## src/rtl/snail_bit_serializer_if.sv

```systemverilog
// Word-input handshake of the snail bit serializer: the producer offers a
// right-aligned word plus its bit count, the serializer answers with ready.
interface snail_bit_serializer_if #(
   parameter int WIDTH = 24,
   parameter int LEN_W = $clog2(WIDTH + 1)
) ();
   logic             in_valid;
   logic             in_ready;
   logic [WIDTH-1:0] in_data;
   logic [LEN_W-1:0] in_len;

   modport master (
      output in_valid,
      output in_data,
      output in_len,
      input  in_ready
   );

   modport slave (
      input  in_valid,
      input  in_data,
      input  in_len,
      output in_ready
   );
endinterface

```

## src/rtl/snail_bit_serializer.sv

```systemverilog
// MSB-first parallel-to-serial feeder for the snail recognizer's A input,
// with a one-word holding buffer so consecutive words stream without a gap.
module snail_bit_serializer #(
   parameter int WIDTH = 24,
   parameter int LEN_W = $clog2(WIDTH + 1)
) (
   input  logic                  clk,
   input  logic                  rst,
   snail_bit_serializer_if.slave in_if,
   input  logic                  en,
   output logic                  A,
   output logic                  A_valid,
   output logic                  last,
   output logic                  busy,
   output logic [LEN_W-1:0]      bit_idx
);

   typedef enum logic {
      S_IDLE,
      S_SHIFT
   } state_e;

   typedef logic [WIDTH-1:0] word_t;
   typedef logic [LEN_W-1:0] len_t;

   state_e state_q, state_d;
   word_t  data_q, data_d;
   len_t   idx_q, idx_d;
   logic   a_q, a_d;
   logic   pend_valid_q, pend_valid_d;
   word_t  pend_data_q, pend_data_d;
   len_t   pend_len_q, pend_len_d;

   logic   accept;
   logic   stream_end;
   logic   load_en;
   word_t  load_data;
   len_t   load_len;
   len_t   in_len_eff;

   function automatic logic bit_at(input word_t w, input len_t i);
      word_t s;
      s = w >> i;
      return s[0];
   endfunction

   // A length of zero or anything beyond WIDTH means a full-width word.
   assign in_len_eff = (in_if.in_len == '0 || in_if.in_len > len_t'(WIDTH))
                     ? len_t'(WIDTH) : in_if.in_len;

   assign in_if.in_ready = !rst && !pend_valid_q;
   assign accept         = in_if.in_valid && in_if.in_ready;
   assign last           = (state_q == S_SHIFT) && (idx_q == '0);
   assign stream_end     = last && en;

   assign A       = a_q;
   assign A_valid = (state_q == S_SHIFT);
   assign bit_idx = idx_q;
   assign busy    = (state_q == S_SHIFT) || pend_valid_q;

   // Pick what, if anything, enters the shift register on this edge.
   always_comb begin
      load_en   = 1'b0;
      load_data = in_if.in_data;
      load_len  = in_len_eff;
      if (state_q == S_IDLE) begin
         load_en = accept;
      end else if (stream_end) begin
         if (pend_valid_q) begin
            load_en   = 1'b1;
            load_data = pend_data_q;
            load_len  = pend_len_q;
         end else begin
            load_en = accept;
         end
      end
   end

   // NOTE: every signal driven here gets a default first, so no path leaves
   // one unassigned and no latch is inferred.
   always_comb begin
      state_d      = state_q;
      data_d       = data_q;
      idx_d        = idx_q;
      a_d          = a_q;
      pend_valid_d = pend_valid_q;
      pend_data_d  = pend_data_q;
      pend_len_d   = pend_len_q;

      if (load_en) begin
         state_d = S_SHIFT;
         data_d  = load_data;
         idx_d   = load_len - len_t'(1);
         a_d     = bit_at(load_data, load_len - len_t'(1));
      end else if (stream_end) begin
         state_d = S_IDLE;
         idx_d   = '0;
         a_d     = 1'b0;
      end else if (state_q == S_SHIFT && en) begin
         idx_d = idx_q - len_t'(1);
         a_d   = bit_at(data_q, idx_q - len_t'(1));
      end

      // The buffer drains on a word boundary and fills with any accepted
      // word that could not go straight into the shift register.
      if (stream_end && pend_valid_q) begin
         pend_valid_d = 1'b0;
      end
      if (accept && !load_en) begin
         pend_valid_d = 1'b1;
         pend_data_d  = in_if.in_data;
         pend_len_d   = in_len_eff;
      end
   end

   // NOTE: sequential state uses non-blocking assignments so every flop
   // samples its _d value from before this edge.
   always_ff @(posedge clk) begin
      if (rst) begin
         state_q      <= S_IDLE;
         idx_q        <= '0;
         a_q          <= 1'b0;
         pend_valid_q <= 1'b0;
      end else begin
         state_q      <= state_d;
         idx_q        <= idx_d;
         a_q          <= a_d;
         pend_valid_q <= pend_valid_d;
      end
   end

   // NOTE: payload registers are only read while state/pend_valid mark them
   // live, so they carry no reset.
   always_ff @(posedge clk) begin
      data_q      <= data_d;
      pend_data_q <= pend_data_d;
      pend_len_q  <= pend_len_d;
   end

   a_last_needs_valid: assert property (@(posedge clk) disable iff (rst)
      last |-> A_valid);
   a_idle_is_quiet: assert property (@(posedge clk) disable iff (rst)
      !A_valid |-> (!A && bit_idx == '0));

endmodule

```

## src/flat_wrapper.sv

```systemverilog
// flat-port wrapper written by rule: the top's interface ports become plain ports
module snail_bit_serializer_flat 
#(
   parameter int WIDTH = 24,
   parameter int LEN_W = $clog2(WIDTH + 1)
)
  (clk, rst, en, A, A_valid, last, busy, bit_idx, in_if_in_valid, in_if_in_data, in_if_in_len, in_if_in_ready);
  snail_bit_serializer_if #(.WIDTH(WIDTH), .LEN_W(LEN_W)) in_if_i ();
  input  logic clk;
  input  logic rst;
  input  logic en;
  output logic A;
  output logic A_valid;
  output logic last;
  output logic busy;
  output logic [LEN_W-1:0] bit_idx;
  input wire logic [$bits(in_if_i.in_valid)-1:0] in_if_in_valid;
  input wire logic [$bits(in_if_i.in_data)-1:0] in_if_in_data;
  input wire logic [$bits(in_if_i.in_len)-1:0] in_if_in_len;
  output wire logic [$bits(in_if_i.in_ready)-1:0] in_if_in_ready;
  assign in_if_i.in_valid = in_if_in_valid;
  assign in_if_i.in_data = in_if_in_data;
  assign in_if_i.in_len = in_if_in_len;
  assign in_if_in_ready = in_if_i.in_ready;
  snail_bit_serializer #(.WIDTH(WIDTH), .LEN_W(LEN_W)) u_core (.clk(clk), .rst(rst), .in_if(in_if_i), .en(en), .A(A), .A_valid(A_valid), .last(last), .busy(busy), .bit_idx(bit_idx));
endmodule
```

## config.mk

```make
export PLATFORM = asap7
export DESIGN_NAME = snail_bit_serializer_flat
export DESIGN_NICKNAME = d
export VERILOG_FILES = /design/src/rtl/snail_bit_serializer_if.sv /design/src/rtl/snail_bit_serializer.sv /design/src/flat_wrapper.sv
export SDC_FILE = /design/constraint.sdc
export NUM_CORES = 1
export LEC_CHECK = 0
export ABC_AREA = 0
export ABC_CLOCK_PERIOD_IN_PS = 380
export BUFFER_PORTS_ARGS = -buffer_cell BUFx3_ASAP7_75t_R
export CORE_MARGIN = 2
export CORE_UTILIZATION = 25
export CORNER = BC
export CTS_BUF_LIST = BUFx4_ASAP7_75t_R BUFx8_ASAP7_75t_R
export DETAILED_ROUTE_END_ITERATION = 16
export HOLD_SLACK_MARGIN = 15.0
export SLEW_MARGIN = 20
export SYNTH_ARGS = -nofsm -noshare
export SYNTH_HDL_FRONTEND = slang
export SYNTH_SLANG_ARGS = --single-unit
```

## constraint.sdc

```tcl
# times in ps, capacitances in fF
create_clock -name clk -period 380 [get_ports clk]
set_clock_uncertainty 15 [all_clocks]
set_input_delay 38 -clock clk [delete_from_list [all_inputs] [get_ports clk]]
set_output_delay 38 -clock clk [all_outputs]
set_load 2 [all_outputs]
```

[After elaboration in Yosys (flattened, before gate mapping)]
Index checks and enable logic that the tools add are counted.
Word-level totals
  latch bits: 0
  memories: 0
  bits in read-only memories: 0
  register bits after elaboration: 61
  RAM bits: 0
Cells by class
  add/subtract/negate cells: 2
  div/mod/pow operators: 0
  multiply operators: 0
  multiplexer cells: 20
  $lt $le $gt $ge: 1
  equality and inequality tests: 0
  bitwise logic cells: 0
  reductions and logical operators: 17
  shift operators: 2
Operators with widths (number)
  24-bit two-way mux: 3
  24-bit by 5-bit right shift with 1-bit output: 2
  5-bit two-way mux: 7
  5-bit logical NOT: 2
  1-bit two-way mux: 10
  5-bit by 1-bit subtractor with 5-bit output (second input constant): 2
  1-bit logical AND: 7
  5-bit > comparator (second input constant): 1
  2-bit nonzero test: 2
  1-bit logical NOT: 3
  3-bit nonzero test: 1
  1-bit logical OR: 2

[Logic depth before layout (Yosys ltp)]
Gate-level depths: netlist (run 1).
  depth after elaboration: 9
  gate-level depth with buffers: 11
  gate-level depth less buffers: 8

[Worst setup path after synthesis (run 1)]
No wires, ideal clock.
  kind: reg-to-reg
  start: reg u_core.idx_q[2] (netlist: u_core.bit_idx[2])
  end: reg u_core.a_q (netlist: u_core.A)
  library setup time: 15.1 ps
  period minus slack after synthesis: 290.5 ps
  cell stages (with the launch flop): 12
  data arrival time: 260.3 ps
  required time: 349.9 ps
  slack: 89.5 ps
  cells stage by stage: DFFHQNx1 > BUFx6f > AND4x1 > BUFx3 > AND5x2 > BUFx6f > NOR2x1 > OR4x1 > OAI21x1 > AO211x2 > AND4x1 > OA31x2
On the way
  longest elaborated chain between the ends: 8
Ends and longest elaborated chain
  from (decl): RTL line snail_bit_serializer.sv:28  | len_t idx_q, idx_d;
  from (signal assigned): RTL line snail_bit_serializer.sv:126  | idx_q <= idx_d;
  5-bit logical NOT: RTL line snail_bit_serializer.sv:53  | assign last = (state_q == S_SHIFT) && (idx_q == '0);
  1-bit logical AND: RTL line snail_bit_serializer.sv:53
  1-bit logical AND: RTL line snail_bit_serializer.sv:54  | assign stream_end = last && en;
  5-bit two-way mux: RTL line snail_bit_serializer.sv:68  | end else if (stream_end) begin
  5-bit two-way mux: RTL line snail_bit_serializer.sv:66  | if (state_q == S_IDLE) begin
  5-bit by 1-bit subtractor with 5-bit output: RTL line snail_bit_serializer.sv:94  | a_d = bit_at(load_data, load_len - len_t'(1));
  24-bit by 5-bit right shift with 1-bit output: RTL line snail_bit_serializer.sv:43  | s = w >> i;
  1-bit two-way mux: RTL line snail_bit_serializer.sv:90  | if (load_en) begin
  to (signal assigned): RTL line snail_bit_serializer.sv:122  | a_q <= 1'b0;
  to (signal assigned): RTL line snail_bit_serializer.sv:127  | a_q <= a_d;
  to (decl): RTL line snail_bit_serializer.sv:29  | logic a_q, a_d;
Several ways; a longest one is shown, not always the timed one. The select of a mux whose other input is x is not followed.
A chain may end at the register's enable or synchronous reset.

[Worst setup path in the final report (run 1)]
  start: reg u_core.idx_q[3] (netlist: u_core.bit_idx[3])
  end: reg u_core.a_q (netlist: u_core.A)
The elaborated chain is that of the path after synthesis.

==> reports/results.txt, run 1 <==
Fin crit share: 0.880
Vias per cell: 6.58
GPL Wtd Cong: 0.559
Most frequent cells in the layout: BUFx2 (83), NAND2x1 (77), DFFHQNx1 (61)
Pin count of the biggest net entering global routing: 60
# rows: 54
Post-CTS Setup Bufs: 0
Seq/Total Area, Yosys: 0.321
Starting density of the core: 0.257
Yosys cell types: 37
Yosys warns: 1
CP max FO: 22
Syn Area/Cell: 0.123 um2
RSZ-0062 raised after global routing: no
Number of hold buffers added after cts: 76
Vias in the first global route: 4099
ANT nets after route: 0
Final setup margin: 45.6 ps
Routed vias: 4454
DRC Markers: 0
Mapped cell area: 55.4 um2
Clock root cell: BUFx4
Final instance area: 68.5 um2
Num CTS Buffers: 9
Num ports: 43
Fin Setup TNS: 0 ps
Die area: 357 um2
VDD IR-drop max: 2320 uV
Max Freq: 2990 MHz
Placeable Area: 216 um2
Crit path arrival time: 360 ps
Total track usage: 0.0440
DR WL M4: 105 um
Fill cells: 1019
1st-iter DRT viols: 171
Die height: 18.9 um
Slew headroom: 0.462
Reg area: 17.8 um2
NumNets Final: 598
Status: complete, no violations
Max Cap Viol: 0
Min Tclk post-route: 334 ps
Cts repair resizes: 0
Hold_ws: 17.1 ps
CTS max path bufs: 2
Total routed wirelength: 1.29 mm
Final Instance Count excl. Fillers: 677
Commonest non-fill, non-tap cell in the layout: BUFx2
WL per Instance: 1.91 um
Syn-to-layout area delta: 23.5%
Die Width: 18.9 um
Lkg Pwr: 43.2 nW
Final Hold Fails: 0
First-pass DRT Iterations: 4
Critical path launch point type: flop
Gr ovfl total: 0
DPL Wire Length: 984 um
Final setup violating endpoints: 0
Path type of the worst setup path: reg2reg
M3 wire length: 584 um
Least-Margin Pin Slew: 172 ps
Buffers on Ports: 42
N_diodes: 0
Reg clk slew, reported paths: 15 ps
Pwr/cell area: 14100 nW/um2
Number of synthesized register bits: 61
Multi-input logic area: 33.7 um2
Worst-skew pair later-pin latency: 47 ps
CP Capture Type: flop
Inst Count DP: 579
Place WS: 44.6 ps
Async SR Flop Fraction: 0
Main synth FF type: DFFHQNx1
TritonCTS clock tree: done
Synthesized net count: 484
CTS sink count: 61
Max Slew Vio Count: 0
M2 wire length: 572 um
Area post-placement: 60.7 um2
Syn Inst Count: 451
H-tree depth: 3
WP data required: 406 ps
First-pass GRT wire length: 2.07 mm
Hold WC Path Type: in2reg
Share of layout cells above drive strength 1: 0.497
sequential cells by signal, indices dropped and copies added, names as in the netlist:
signal	flops
u_core.pend_len_q	5
u_core.data_q	24
u_core.bit_idx	5
u_core.pend_valid_q	1
u_core.pend_data_q	24
u_core.A	1
u_core.A_valid	1
power by group:
part           switching (mW)  internal [mW]  total, mW
combinational           0.143          0.202      0.345
clock                  0.0868          0.105      0.191
sequential             0.0649          0.363      0.427
total                   0.295          0.669      0.964
stage by stage:
step | power [mW] | utilization
global route | 0.997 | 0.317
detailed placement | 0.742 | 0.281
finish | 0.964 | 0.317
floorplan | 0.696 | -
CTS | 0.964 | 0.315
global placement | 0.740 | 0.281
cells by family (layout without fill, tap and decap cells):
logic type      Yosys count  count (layout)  share of synthesized area
compound gates          164             164                      0.330
simple gates            157             157                      0.263
buf+inv                  64             182                     0.0713
flops                    61              61                      0.321
xor+xnor                  5               5                     0.0147
path summary, 6_finish.rpt:
kind	startpoint	end	slack (ps)	cells after the start
worst min register to register	u_core.data_q[12]	u_core.data_q[12]	20	1
worst min-delay path	in_if_in_valid	u_core.A_valid	17	5
worst max register to register	u_core.bit_idx[3]	u_core.A	46	9
worst max-delay path	u_core.bit_idx[3]	u_core.A	46	9
routing by layer:
layer / track usage / vias up / part of all wire
M7: 0 / - / 0
M6: 0 / 0 / 0
M5: 0.0140 / 0 / 0.026
M4: 0.0156 / 33 / 0.081
M3: 0.0793 / 227 / 0.45
M2: 0.107 / 2398 / 0.44
M1: - / 1796 / -
area by class of cell:
class                           instances  share of cell area
Sequential cell                        61               0.260
Clock buffer                           14              0.0241
Inverter                               33              0.0211
Timing Repair Buffer                  134               0.156
Multi-Input combinational cell        326               0.492
Clock inverter                          1            0.000852
Tap cell                              108              0.0460
Yosys cell counts (4+ instances only):
master / number / area (um2)
OA211x2: 28 / 3.27
NAND2x1: 77 / 6.74
INVx1: 33 / 1.44
AND2x2: 24 / 2.10
BUFx2: 26 / 1.90
OAI21x1: 4 / 0.467
AOI211x1: 4 / 0.700
AND3x1: 20 / 1.75
AO21x1: 31 / 2.71
OR3x1: 6 / 0.525
OR2x2: 6 / 0.525
AO221x1: 9 / 1.31
DFFHQNx1: 61 / 17.8
XNOR2x2: 4 / 0.642
OA21x2: 60 / 6.12
AOI21x1: 19 / 2.22
OR4x1: 4 / 0.408
NOR2x1: 7 / 0.612
critical path, stage by stage (launching register included):
cell and delay, ps:
DFFHQNx1 49, AND4x1 44, AND5x2 54, BUFx6f 31, NOR2x1 19, OR4x1 32
OAI21x1 7, AO211x2 21, AND4x1 21, OA31x2 22
Note: power is estimated with default switching activity, not from simulation.
==> run 2, diff against run 1 <==
ABC_CLOCK_PERIOD_IN_PS = 310   (was 380)
clock period = 310 ps   (was 380 ps; I/O delays follow)
==> run 2 against run 1 <==
Compared with the run above: combinational power increased by 32%; register-to-register slack got worse by 30 ps; non-clock buffer count increased by 17; power increased by 23%; core utilization increased by 0.56 points; final area increased by 1.8%; sequential power increased by 21%; global-route usage increased by 0.086 points; sequential share of layout area decreased by 0.45 points; via count increased by 0.74%; final cell count increased by 2.7%; critical path type unchanged.
==> reports/results.txt, run 2 (synthesized netlist as in run 1, its figures left out) <==
Crit path arrival time: 322 ps
Worst-skew pair later-pin latency: 48 ps
Slew headroom: 0.743
Buffers on Ports: 42
Gr ovfl total: 0
CTS max path bufs: 2
Least-Margin Pin Slew: 82.3 ps
DR WL M4: 103 um
Vias in the first global route: 4167
N_diodes: 0
Clock root cell: BUFx4
Die Width: 18.9 um
WP data required: 337 ps
Path type of the worst setup path: reg2reg
GPL Wtd Cong: 0.555
Final setup margin: 15.1 ps
Place WS: 15.3 ps
WL per Instance: 1.91 um
Total track usage: 0.0449
Commonest non-fill, non-tap cell in the layout: BUFx2
VDD IR-drop max: 3030 uV
M2 wire length: 597 um
TritonCTS clock tree: done
NumNets Final: 615
Pin count of the biggest net entering global routing: 38
First-pass GRT wire length: 2.12 mm
Reg clk slew, reported paths: 17 ps
CP cell instances: INVx1, AND5x2, BUFx6f, OR2x2, AND2x2, AND2x2, AO221x1, AND4x1, OA31x2
H-tree depth: 3
Max Slew Vio Count: 0
Die area: 357 um2
# rows: 54
Final Hold Fails: 0
Fin crit share: 0.951
Routed vias: 4487
Num ports: 43
Kind of cell adding the most delay to the critical path: simple AND/OR/NAND/NOR gates
Crit-path max cell delay: 49 ps
Max Freq: 3390 MHz
M3 wire length: 595 um
Syn-to-layout area delta: 25.7%
Cts repair resizes: 0
ANT nets after route: 0
Status: complete, no violations
Num CTS Buffers: 9
Placeable Area: 216 um2
Top Layer Used: M5
Final setup violating endpoints: 0
Share of layout cells above drive strength 1: 0.513
RSZ-0062 raised after global routing: no
Largest regs: u_core.data_q: 24 flops, u_core.pend_data_q: 24 flops
Most frequent cells in the layout: BUFx2 (90), NAND2x1 (77), DFFHQNx1 (61)
Total routed wirelength: 1.33 mm
Lkg Pwr: 44.5 nW
1st-iter DRT viols: 110
Fin Setup TNS: 0 ps
Hold WC Path Type: in2reg
Max Cap Viol: 0
CP Capture Type: flop
Pwr/cell area: 17000 nW/um2
Cell mode on critical path: AND2x2
Vias per cell: 6.46
CTS sink count: 61
First-pass DRT Iterations: 6
DPL Wire Length: 1.00 mm
Slowest cell on the critical path: DFFHQNx1
CP max FO: 32
Critical path launch point type: flop
Starting density of the core: 0.257
WP buf/inv: 2
Min Tclk post-route: 295 ps
Die height: 18.9 um
DRC Markers: 0
[run 2: routing by layer]
metal,track usage,vias up
M1,-,1830
M7,0,-
M6,0,0
M3,0.0824,217
M2,0.109,2410
M4,0.0152,30
M5,0.0123,0
[run 2: area by class of cell]
class / count / area [um2]
clock buffers: 9 / 0.919
clock inverters: 7 / 0.612
fillers: 1051 / 146
inverters: 33 / 1.44
multi-input cells: 326 / 33.7
flip-flops and latches: 61 / 17.8
well taps: 108 / 3.15
repair buffers: 151 / 12.1
[run 2: through the flow]
stage / std cells / utilization / hold WS [ps] / area (um2) / total power [mW]
6_report: 695 / 0.323 / 17.2 / 69.7 / 1.19
5_1_grt: 695 / 0.323 / 15.4 / 69.7 / 1.23
4_1_cts: 694 / 0.323 / 15.1 / 69.6 / 1.19
3_5_place_dp: 589 / 0.285 / 20.3 / 61.6 / 0.918
3_3_place_gp: 589 / 0.285 / 20.2 / 61.6 / 0.915
2_1_floorplan: 451 / - / 19.0 / 55.4 / 0.853
[run 2: path summary, 6_finish.rpt]
path | start | cells past startpoint | end | slack (ps)
max | u_core.A_valid | 9 | u_core.A | 15
min | in_if_in_len[4] | 5 | u_core.pend_len_q[3] | 17
max reg2reg | u_core.A_valid | 9 | u_core.A | 15
min reg2reg | u_core.data_q[12] | 1 | u_core.data_q[12] | 20
[run 2: tightest hold or removal path, cell delays in order]
cell    delay, ps
BUFx2          10
BUFx3          12
OA21x2         17
INVx1           5
OA21x2         15
[run 2: report_power, final]
part,internal [mW],total [mW],switching [mW]
combinational,0.265,0.455,0.190
sequential,0.443,0.516,0.0728
clock,0.0837,0.214,0.131
[run 2: repair_timing]
action	CTS	global route
setup buffers	0	0
hold buffers	89	1
endpoints found under the hold margin	60	1
